$ cat src/rtl/smc_sort_sum.sv
// -----------------------------------------------------------------------------
// smc_sort_sum
//
// Downstream consumer of the six-transistor Id/gm calculator stage. Captures one
// bank of six values (Id or gm, chosen by mode[0]), sorts them in descending
// order with an odd-even transposition network (one pass per cycle), then
// forms a weighted sum of the three largest or three smallest values
// (chosen by mode[1]).
//
// Ports:
//   clk        - single clock, rising edge
//   rst_n      - asynchronous active-low reset
//   in_valid   - upstream offers a set of six Id, six gm values and mode
//   in_ready   - high only in IDLE; a set is taken on in_valid && in_ready
//   mode[0]    - 1: Id bank, weights 3/4/5; 0: gm bank, weights 1/1/1
//   mode[1]    - 1: three largest values; 0: three smallest values
//   id0..id5   - Id values (DATA_W each)
//   gm0..gm5   - gm values (DATA_W each)
//   out_valid  - out_n holds a result, held until out_ready
//   out_ready  - downstream takes the result
//   out_n      - weighted sum (OUT_W, must be >= DATA_W+4)
// -----------------------------------------------------------------------------
module smc_sort_sum #(
  parameter int DATA_W = 10,
  parameter int OUT_W  = 14
) (
  input  logic              clk,
  input  logic              rst_n,
  input  logic              in_valid,
  output logic              in_ready,
  input  logic [1:0]        mode,
  input  logic [DATA_W-1:0] id0,
  input  logic [DATA_W-1:0] id1,
  input  logic [DATA_W-1:0] id2,
  input  logic [DATA_W-1:0] id3,
  input  logic [DATA_W-1:0] id4,
  input  logic [DATA_W-1:0] id5,
  input  logic [DATA_W-1:0] gm0,
  input  logic [DATA_W-1:0] gm1,
  input  logic [DATA_W-1:0] gm2,
  input  logic [DATA_W-1:0] gm3,
  input  logic [DATA_W-1:0] gm4,
  input  logic [DATA_W-1:0] gm5,
  output logic              out_valid,
  input  logic              out_ready,
  output logic [OUT_W-1:0]  out_n
);

  typedef enum logic [1:0] {
    IDLE = 2'd0,
    SORT = 2'd1,
    SUM  = 2'd2,
    DONE = 2'd3
  } state_e;

  localparam logic [2:0] LAST_PASS = 3'd5;

  state_e             state_q, state_d;
  logic [DATA_W-1:0]  sort_q [6];
  logic [DATA_W-1:0]  sort_d [6];
  logic [2:0]         cnt_q, cnt_d;
  logic [1:0]         mode_q, mode_d;
  logic [OUT_W-1:0]   out_n_q, out_n_d;
  logic               out_valid_q, out_valid_d;

  logic [DATA_W-1:0]  in_id [6];
  logic [DATA_W-1:0]  in_gm [6];
  logic [OUT_W-1:0]   s0, s1, s2;
  logic [OUT_W-1:0]   sum_val;

  assign in_id = '{id0, id1, id2, id3, id4, id5};
  assign in_gm = '{gm0, gm1, gm2, gm3, gm4, gm5};

  // After six passes the registers are descending, so r[0..2] are the three
  // largest and r[3..5] the three smallest; s0 is always the largest of the
  // selected triple.
  always_comb begin
    s0 = OUT_W'(mode_q[1] ? sort_q[0] : sort_q[3]);
    s1 = OUT_W'(mode_q[1] ? sort_q[1] : sort_q[4]);
    s2 = OUT_W'(mode_q[1] ? sort_q[2] : sort_q[5]);
    if (mode_q[0]) begin
      sum_val = OUT_W'(3) * s0 + OUT_W'(4) * s1 + OUT_W'(5) * s2;
    end else begin
      sum_val = s0 + s1 + s2;
    end
  end

  always_comb begin
    // NOTE: every signal gets its hold value first so no path leaves one
    // unassigned, which would otherwise infer a latch.
    state_d     = state_q;
    sort_d      = sort_q;
    cnt_d       = cnt_q;
    mode_d      = mode_q;
    out_n_d     = out_n_q;
    out_valid_d = out_valid_q;

    unique case (state_q)
      IDLE: begin
        if (in_valid) begin
          sort_d  = mode[0] ? in_id : in_gm;
          mode_d  = mode;
          cnt_d   = '0;
          state_d = SORT;
        end
      end

      SORT: begin
        // Descending order: swap only on strict left < right so ties stay put.
        if (!cnt_q[0]) begin
          for (int i = 0; i < 6; i += 2) begin
            if (sort_q[i] < sort_q[i+1]) begin
              sort_d[i]   = sort_q[i+1];
              sort_d[i+1] = sort_q[i];
            end
          end
        end else begin
          for (int i = 1; i < 5; i += 2) begin
            if (sort_q[i] < sort_q[i+1]) begin
              sort_d[i]   = sort_q[i+1];
              sort_d[i+1] = sort_q[i];
            end
          end
        end
        cnt_d = cnt_q + 3'd1;
        if (cnt_q == LAST_PASS) begin
          state_d = SUM;
        end
      end

      SUM: begin
        out_n_d     = sum_val;
        out_valid_d = 1'b1;
        state_d     = DONE;
      end

      DONE: begin
        // out_n is left untouched on handoff; only out_valid drops.
        if (out_ready) begin
          out_valid_d = 1'b0;
          state_d     = IDLE;
        end
      end

      default: state_d = IDLE;
    endcase
  end

  // NOTE: sequential state uses non-blocking assignments so every flop samples
  // the pre-edge value of its neighbours.
  always_ff @(posedge clk or negedge rst_n) begin
    if (!rst_n) begin
      state_q     <= IDLE;
      cnt_q       <= '0;
      mode_q      <= '0;
      out_n_q     <= '0;
      out_valid_q <= 1'b0;
      // NOTE: the six sort registers are plain flops, not a RAM, so clearing
      // them on reset is cheap and keeps post-reset state fully defined.
      for (int i = 0; i < 6; i++) begin
        sort_q[i] <= '0;
      end
    end else begin
      state_q     <= state_d;
      sort_q      <= sort_d;
      cnt_q       <= cnt_d;
      mode_q      <= mode_d;
      out_n_q     <= out_n_d;
      out_valid_q <= out_valid_d;
    end
  end

  assign in_ready  = (state_q == IDLE);
  assign out_valid = out_valid_q;
  assign out_n     = out_n_q;

endmodule

$ cat config.mk
export PLATFORM = asap7
export DESIGN_NAME = smc_sort_sum
export DESIGN_NICKNAME = d
export VERILOG_FILES = /design/src/rtl/smc_sort_sum.sv
export SDC_FILE = /design/constraint.sdc
export NUM_CORES = 1
export LEC_CHECK = 0
export ABC_AREA = 1
export BUFFER_PORTS_ARGS = -buffer_cell BUFx4_ASAP7_75t_R
export CAP_MARGIN = 10
export CORE_AREA = 0.8 0.8 13.5 26.2
export CORNER = TC
export DETAILED_ROUTE_END_ITERATION = 12
export DIE_AREA = 0 0 14.3 27
export REMOVE_ABC_BUFFERS = 1
export SKIP_LAST_GASP = 1
export SYNTH_ARGS = -nofsm -noshare
export SYNTH_HDL_FRONTEND = slang
export SYNTH_SLANG_ARGS = --single-unit
$ cat constraint.sdc
# times in ps, capacitances in fF
create_clock -name clk -period 720 [get_ports clk]
set_input_delay 216 -clock clk [delete_from_list [all_inputs] [get_ports clk]]
set_output_delay 216 -clock clk [all_outputs]
set_load 3 [all_outputs]
==> results of run 1 <==
[kinds of logic (layout without fill, tap and decap cells)]
family,Yosys count,in the layout,synth area share [%]
other,1,82,0.0331
AOI/OAI and AO/OA,424,424,36.1
adders and majority gates,44,44,6.57
and+or+nand+nor,276,276,20.2
buffers and inverters,245,354,9.84
DFF,82,82,23.5
xor gates and xnor gates,31,31,3.76
[layer usage]
metal	up-vias	wire, µm	GRT usage [%]
M1	3886	-	-
M2	5798	1120	21.2
M3	513	1780	23.7
M4	62	233	2.01
M5	0	67	2.32
M6	0	0	0
M7	-	0	0
[registers in the layout (all words and copies together) (netlist names)]
register and count:
mode_q 2, sort_q 60, state_q 2, out_n 14
cnt_q 3, out_valid 1
[metrics by stage]
| step | util, % | std cells | instance area (µm²) | TNS (ps) | hold slack (ps) |
|---|---|---|---|---|---|
| after floorplan | - | 1121 | 131 | -688 | 54.8 |
| after CTS | 48.0 | 1481 | 155 | 0 | 56.7 |
| after detailed placement | 47.3 | 1466 | 152 | 0 | 57.1 |
| final | 48.0 | 1481 | 155 | 0 | 56.1 |
| after global routing | 48.0 | 1481 | 155 | 0 | 58.1 |
| after global placement | 47.3 | 1465 | 152 | 0 | 56.7 |
[layout by cell type (no fill, tap or decap)]
cell	n
AND2x2	41
AND3x1	24
AO21x1	94
AO221x1	22
AO22x1	23
AO32x1	1
AOI211x1	1
AOI21x1	34
AOI221x1	7
AOI22x1	21
BUFx10	1
BUFx2	2
BUFx3	10
BUFx4	141
BUFx6f	5
BUFx8	11
DFFASRHQNx1	82
FAx1	40
INVx1	177
INVx2	4
INVx3	3
MAJx2	4
NAND2x1	71
NAND2x2	4
NAND3x1	30
NOR2x1	85
NOR2x2	1
OA211x2	5
OA21x2	88
OA22x2	1
OAI21x1	125
OAI22x1	2
OR2x2	6
OR3x1	13
OR5x1	1
TIEHIx1	82
XNOR2x2	2
XOR2x2	29
[Yosys cell counts, types with 24 or more instances]
master       instances  area (µm²)
AND2x2              41        3.59
AND3x1              24        2.10
AO21x1              94        8.22
AOI21x1             34        3.97
BUFx2               60        4.37
DFFASRHQNx1         82        31.1
FAx1                40        8.16
INVx1              179        7.83
NAND2x1             71        6.21
NAND3x1             30        4.81
NOR2x1              85        7.44
OA21x2              88        8.98
OAI21x1            125        14.6
XOR2x2              29        4.65
[critical path, stage by stage (launching register included)]
cell and delay, ps:
DFFASRHQNx1 97, BUFx6f 44, OA21x2 31, INVx1 23, FAx1 46, INVx1 19, FAx1 41, INVx1 21
FAx1 52, INVx1 22, FAx1 26, INVx1 21, NAND2x1 21, NAND2x1 12, AO21x1 32, AO21x1 31
AND3x1 21, OA21x2 25, XOR2x2 27, OAI22x1 12
[final cells by class]
type                       count  share of cell area, %
tap                          188                   3.54
clock buffer                  13                   1.34
sequential                    82                   20.1
clock inverter                 2                 0.0942
inverter                     182                   5.20
tie                           82                   2.32
timing repair buffer         157                   10.5
multi-input combinational    775                   56.9
[how the worst min path moves through the flow]
stage              from        to  slack, ps
3_5_place_dp   out_n[1]  out_n[1]         57
5_1_grt        out_n[3]  out_n[3]         58
4_1_cts        out_n[1]  out_n[1]         57
3_3_place_gp   out_n[1]  out_n[1]         57
2_1_floorplan  out_n[3]  out_n[3]         55
6_report       out_n[1]  out_n[1]         56
==> metrics.cfg, run 1 <==
[worst_setup_path]
end_kind = flip-flop
crit_end = out_n[12]
r2r_slack_ps = 77
reg2reg_from = mode_q[1]
arrival_ps = 680
crit_fanout = 16
critPathLaunch = mode_q[1]
critPathLaunchType = flip-flop
worstSetupPathType = flip-flop to flip-flop
worstPathRequired_ps = 757
r2r-end = out_n[12]
reg2reg_depth = 19

[synthesis]
ys_async_sr_fraction_pct = 100
ys_ff_latch = 82
synthDistinctLibCells = 35
syn_area_um2 = 132
synth_cells = 1103
synthFlopType = DFFASRHQNx1
synth_area_per_cell_um2 = 0.120
yosys_warnings = 1
yosysSeqAreaShare_pct = 23.5

[grt]
overflow = 0
grt_pass1_wl_um = 5010
grt_pass1_vias = 9764
grt_max_degree = 83
track_usage_pct = 10.2

[routing]
routedWlPerCell_um = 2.16
dr.first_iter.drc_count = 284
drc = 0
drt_first_pass_iters = 4
vias = 10300
routed_wl_um = 3210
vias_per_cell = 6.93
drt.antenna.violating_nets = 0

[hold_path]
hold_class = flip-flop to flip-flop
min_path_cells = 1

[timing]
hold_viol = 0
timing.final.crit_share_pct = 89.4
setup_slack_ps = 76.6
max_freq_mhz = 1550
period_needed_ps = 643
fin_worst_skew_ps = 4.02
setup_violations = 0
drv_slew = 0
slew_headroom_pct = 20.3
rsz0062_at_grt = no
tightest_slew_ps = 255

[cts]
clock-sinks = 82
cts_buffer_depth = 2
cts_tree = done
cts-hold-fix-buffers = 0
clk_pin_slew_worst_paths_ps = 17
cts_buffers = 9
cts-root-buf = BUFx8
h-tree-depth = 3
insertion_delay_ps = 57
cts_setup_buffers = 0
cts_resized = 0

[placement]
routabilityCongestion = 0.578
port_buffers = 141
post-place-ws_ps = 74.7
dp_hpwl_um = 2570

[floorplan]
io-pin-count = 142
dieArea_um2 = 386
core_area_um2 = 322
start_util_pct = 41.1
rows = 94
die_x_um = 14.3
die_y_um = 27

[cells_and_area]
nFillCells = 1775
nets = 1455
diodes = 0
layout.area.seq_um2 = 31.1
multi_input_area_um2 = 88.1
final_layout_size_suffix_gt1_share_pct = 27.7
syn2layout_area_growth_pct = 17.0

[outcome]
status = complete, no violations

[run]
max-cap-violations = 0

Power of run 1 is left out: the tool's default activity adds up to more than one toggle a clock period on the data nets, which glitch-free logic cannot reach.
==> run 2, diff against run 1 <==
--- a/config.mk
+++ b/config.mk
@@ -12,6 +12,7 @@
 export CORNER = TC
 export DETAILED_ROUTE_END_ITERATION = 12
 export DIE_AREA = 0 0 14.3 27
+export RECOVER_POWER = 25
 export REMOVE_ABC_BUFFERS = 1
 export SKIP_LAST_GASP = 1
 export SYNTH_ARGS = -nofsm -noshare
==> metrics.cfg, run 2 (same netlist as run 1, synthesis figures left out) <==
[worst_setup_path]
crit_fanout = 16  ; unchanged
r2r_slack_ps = 77  ; about the same
r2r-end = out_n[12]
reg2reg_depth = 19  ; unchanged
worstPathRequired_ps = 757  ; about the same
end_kind = flip-flop
crit_end = out_n[12]
reg2reg_from = mode_q[1]
arrival_ps = 680  ; about the same
worstSetupPathType = flip-flop to flip-flop
critPathLaunch = mode_q[1]
critPathLaunchType = flip-flop

[routing]
wl_m2_um = 1120  ; unchanged
drt_first_pass_iters = 4  ; unchanged
vias_per_cell = 6.93  ; unchanged
dr.first_iter.drc_count = 284  ; unchanged
drt.antenna.violating_nets = 0  ; unchanged
vias = 10300  ; unchanged
routed_wl_um = 3210  ; unchanged
routedWlPerCell_um = 2.16  ; unchanged
m3_length_um = 1780  ; unchanged
m4_length_um = 233  ; unchanged
highest_layer = M5
drc = 0  ; unchanged

[cts]
cts_tree = done
clk_pin_slew_worst_paths_ps = 17  ; about the same
cts_resized = 0  ; unchanged
cts-root-buf = BUFx8
cts_setup_buffers = 0  ; unchanged
clock-sinks = 82  ; unchanged
cts_buffer_depth = 2  ; unchanged
h-tree-depth = 3  ; unchanged
cts-hold-fix-buffers = 0  ; unchanged
cts_buffers = 9  ; unchanged
insertion_delay_ps = 57  ; about the same

[cells_and_area]
largest-register = sort_q
nets = 1455  ; unchanged
final_common_cell = INVx1
diodes = 0  ; unchanged
final_cell_mix = INVx1, BUFx4, OAI21x1
syn2layout_area_growth_pct = 17.0  ; about the same
fin_cells = 1481  ; unchanged
final_layout_size_suffix_gt1_share_pct = 27.7  ; unchanged
largest_reg_flops = 60  ; unchanged

[timing]
tightest_slew_ps = 405  ; +150 ps
drv_slew = 83  ; +83
setup_violations = 0  ; unchanged
timing.final.crit_share_pct = 89.4  ; unchanged
rsz0062_at_grt = no
period_needed_ps = 643  ; unchanged
max_freq_mhz = 1550  ; unchanged
slew_headroom_pct = -26.6  ; -47 points
fin_worst_skew_ps = 4.02  ; unchanged
hold_viol = 0  ; unchanged
holdWs_ps = 56.1  ; unchanged

[grt]
grt_max_degree = 83  ; unchanged
overflow = 0  ; unchanged
track_usage_pct = 10.2  ; unchanged
grt_pass1_vias = 9764  ; unchanged
grt_pass1_wl_um = 5010  ; unchanged

[hold_path]
hold_class = flip-flop to flip-flop

[placement]
dp.cells = 1466  ; unchanged
dp_hpwl_um = 2570  ; unchanged
port_buffers = 141  ; unchanged
routabilityCongestion = 0.578  ; unchanged

[outcome]
status = complete, but fails checks
violations = max-slew violations

[floorplan]
core_area_um2 = 322  ; unchanged
start_util_pct = 41.1  ; unchanged
dieArea_um2 = 386  ; unchanged
die_y_um = 27  ; unchanged
rows = 94  ; unchanged
die_x_um = 14.3  ; unchanged
io-pin-count = 142  ; unchanged

[run]
max-cap-violations = 0  ; unchanged

-- run 2: changes by cell type in the layout (fill, tap and decap cells not counted) --
| cell | before | now |
|---|---|---|
| BUFx2 | 2 | 3 |
| BUFx4 | 141 | 140 |
-- run 2: worst min path at each step --
stage / startpoint / end / slack, ps / cells after the start
4_1_cts: out_n[1] / out_n[1] / 57 / 1
5_1_grt: out_n[3] / out_n[3] / 58 / 1
2_1_floorplan: out_n[3] / out_n[3] / 55 / 1
6_report: out_n[1] / out_n[1] / 56 / 1
3_5_place_dp: out_n[1] / out_n[1] / 57 / 1
3_3_place_gp: out_n[1] / out_n[1] / 57 / 1
-- run 2: worst max-delay path: stages, from the launching register on --
cell and delay (ps):
DFFASRHQNx1 97, BUFx6f 44, OA21x2 31, INVx1 23, FAx1 46, INVx1 19
FAx1 41, INVx1 21, FAx1 52, INVx1 22, FAx1 26, INVx1 21
NAND2x1 21, NAND2x1 12, AO21x1 32, AO21x1 31, AND3x1 21, OA21x2 25
XOR2x2 27, OAI22x1 12
-- run 2: metrics by stage --
stage	util, %	area, µm²	worst slack [ps]	TNS (ps)
floorplan	-	131	-131	-688
global placement	47.3	152	81.0	0
detailed placement	47.3	152	74.7	0
CTS	48.0	155	76.4	0
global route	48.0	155	48.1	0
finish	48.0	155	76.6	0
-- run 2: cell type report --
type	instances	area (µm²)
clock buffers	13	2.07
multi-input cells	775	88.1
fillers	1775	167
tie cells	82	3.59
repair buffers	157	16.2
flip-flops and latches	82	31.1
clock inverters	2	0.146
well taps	188	5.48
inverters	182	8.05
-- run 2: layer usage --
metal	GRT usage (%)	vias to the layer above
M7	0	-
M6	0	0
M5	2.32	0
M4	2.01	62
M3	23.7	513
M2	21.2	5798
M1	-	3886
Power of run 2 is left out for the same reason.
==> run 3, diff against run 2 <==
--- a/config.mk
+++ b/config.mk
@@ -6,12 +6,13 @@
 export NUM_CORES = 1
 export LEC_CHECK = 0
 export ABC_AREA = 1
+export ABC_CLOCK_PERIOD_IN_PS = 793
 export BUFFER_PORTS_ARGS = -buffer_cell BUFx4_ASAP7_75t_R
 export CAP_MARGIN = 10
-export CORE_AREA = 0.8 0.8 13.5 26.2
+export CORE_AREA = 1 1 13.7 26.4
 export CORNER = TC
 export DETAILED_ROUTE_END_ITERATION = 12
-export DIE_AREA = 0 0 14.3 27
+export DIE_AREA = 0 0 14.7 27.4
 export RECOVER_POWER = 25
 export REMOVE_ABC_BUFFERS = 1
 export SKIP_LAST_GASP = 1
==> constraint.sdc (replaced) <==
# times in ps, capacitances in fF
create_clock -name clk -period 793 [get_ports clk]
set_input_delay 237.9 -clock clk [delete_from_list [all_inputs] [get_ports clk]]
set_output_delay 237.9 -clock clk [all_outputs]
set_load 3 [all_outputs]
==> metrics.cfg, run 3 (same netlist as run 1, synthesis figures left out) <==
[outcome]
status = complete, no violations

[hold_path]
hold_class = flip-flop to flip-flop

[timing]
setup_violations = 0  ; unchanged
max_freq_mhz = 1380  ; -11%
rsz0062_at_grt = no
timing.final.crit_share_pct = 91.1  ; +1.7 points
period_needed_ps = 722  ; +78.7 ps
drv_slew = 0  ; -100%
hold_viol = 0  ; unchanged
fin_worst_skew_ps = 3.38  ; -0.641 ps
holdWs_ps = 55.8  ; -0.354 ps
slew_headroom_pct = 26.0  ; +53 points
tightest_slew_ps = 237  ; -168 ps

[floorplan]
start_util_pct = 41.7  ; +0.62 points
die_x_um = 14.7  ; +2.8%
core_area_um2 = 317  ; -1.5%
die_y_um = 27.4  ; +1.5%
dieArea_um2 = 403  ; +4.3%
io-pin-count = 142  ; unchanged
rows = 93  ; -1.1%

[cells_and_area]
largest_reg_flops = 60  ; unchanged
final_cell_mix = INVx1, BUFx4, OAI21x1
syn2layout_area_growth_pct = 16.6
final_layout_size_suffix_gt1_share_pct = 27.5  ; -0.22 points
final_common_cell = INVx1
diodes = 0  ; unchanged
nets = 1451  ; -0.27%
largest-register = sort_q
fin_cells = 1475  ; -0.41%

[worst_setup_path]
crit_fanout = 11  ; -5
slowest_delay_ps = 140  ; +43 ps
cp_slowest_cell = FAx1
end_kind = flip-flop
path_delay_family = compound AO/OA/AOI/OAI gates
critPathLaunchType = flip-flop
crit_buf_inv = 3  ; -3
worstSetupPathType = flip-flop to flip-flop
r2r_slack_ps = 71  ; -6 ps
worstPathRequired_ps = 830  ; +73 ps
arrival_ps = 759  ; +79 ps
crit_chain = NAND2x1, OA21x2, INVx1, FAx1, INVx1, AOI21x1, OAI21x1, AOI21x1, FAx1, INVx1, NAND2x1, NAND2x1, AO21x1, AO21x1, AND3x1, OA21x2, XOR2x2, OAI22x1

[grt]
grt_pass1_vias = 9758  ; -0.061%
overflow = 0  ; unchanged
grt_pass1_wl_um = 5110  ; +2.0%
track_usage_pct = 10.1  ; -0.11 points
grt_max_degree = 63  ; -24%

[routing]
drt.antenna.violating_nets = 0  ; unchanged
routed_wl_um = 3300  ; +2.8%
drt_first_pass_iters = 4  ; unchanged
dr.first_iter.drc_count = 293  ; +3.2%
drc = 0  ; unchanged
vias_per_cell = 6.90  ; -0.38%
routedWlPerCell_um = 2.23  ; +3.2%
vias = 10200  ; -0.78%

[run]
max-cap-violations = 0  ; unchanged

[placement]
dp.cells = 1460  ; -0.41%
dp_hpwl_um = 2660  ; +3.5%
port_buffers = 141  ; unchanged
routabilityCongestion = 0.585  ; +1.2%

[cts]
cts_buffer_depth = 2  ; unchanged
cts_tree = done
cts_resized = 0  ; unchanged
cts_setup_buffers = 0  ; unchanged
clock-sinks = 82  ; unchanged
cts-root-buf = BUFx8
clk_pin_slew_worst_paths_ps = 18  ; about the same
h-tree-depth = 3  ; unchanged
cts_buffers = 9  ; unchanged
insertion_delay_ps = 57  ; about the same
cts-hold-fix-buffers = 0  ; unchanged

[run 3: cell type report]
class / count / area [µm²]
Clock buffer: 13 / 2.07
Clock inverter: 2 / 0.146
Fill cell: 1848 / 163
Inverter: 182 / 8.05
Multi-Input combinational cell: 775 / 88.1
Sequential cell: 82 / 31.1
Tap cell: 186 / 5.42
Tie cell: 82 / 3.59
Timing Repair Buffer: 153 / 15.7
[run 3: per-stage QoR]
stage | TNS, ps | setup WS [ps] | instance area (µm²) | util, %
after floorplan | -154 | -57.9 | 131 | -
after global placement | 0 | 80.8 | 152 | 47.8
after detailed placement | 0 | 74.8 | 152 | 47.9
after CTS | 0 | 76.3 | 154 | 48.6
after global routing | 0 | 63.4 | 154 | 48.6
final | 0 | 71.0 | 154 | 48.6
[run 3: worst paths after layout]
path                            from          to  cells past startpoint
max reg2reg                mode_q[1]   out_n[12]                     18
min                         out_n[3]    out_n[3]                      1
min in group asynchronous      rst_n    out_n[9]                      1
min reg2reg                 out_n[3]    out_n[3]                      1
max                        mode_q[1]   out_n[12]                     18
max in group asynchronous      rst_n  sort_q[36]                      2
[run 3: worst register-to-register path: stages, from the launching register on]
cell and delay, ps:
DFFASRHQNx1 101, NAND2x1 32, OA21x2 29, INVx1 22, FAx1 140, INVx1 73
AOI21x1 29, OAI21x1 22, AOI21x1 24, FAx1 26, INVx1 21, NAND2x1 21
NAND2x1 11, AO21x1 32, AO21x1 34, AND3x1 21, OA21x2 25, XOR2x2 27
OAI22x1 12
[run 3: routing by layer]
| layer | track usage, % | vias to the layer above | wire length, µm |
|---|---|---|---|
| M7 | 0 | - | 0 |
| M6 | 0 | 0 | 0 |
| M5 | 2.45 | 0 | 89 |
| M4 | 2.39 | 73 | 217 |
| M3 | 24.0 | 463 | 1910 |
| M2 | 19.6 | 5764 | 1080 |
| M1 | - | 3879 | - |
Power of run 3 is left out for the same reason.
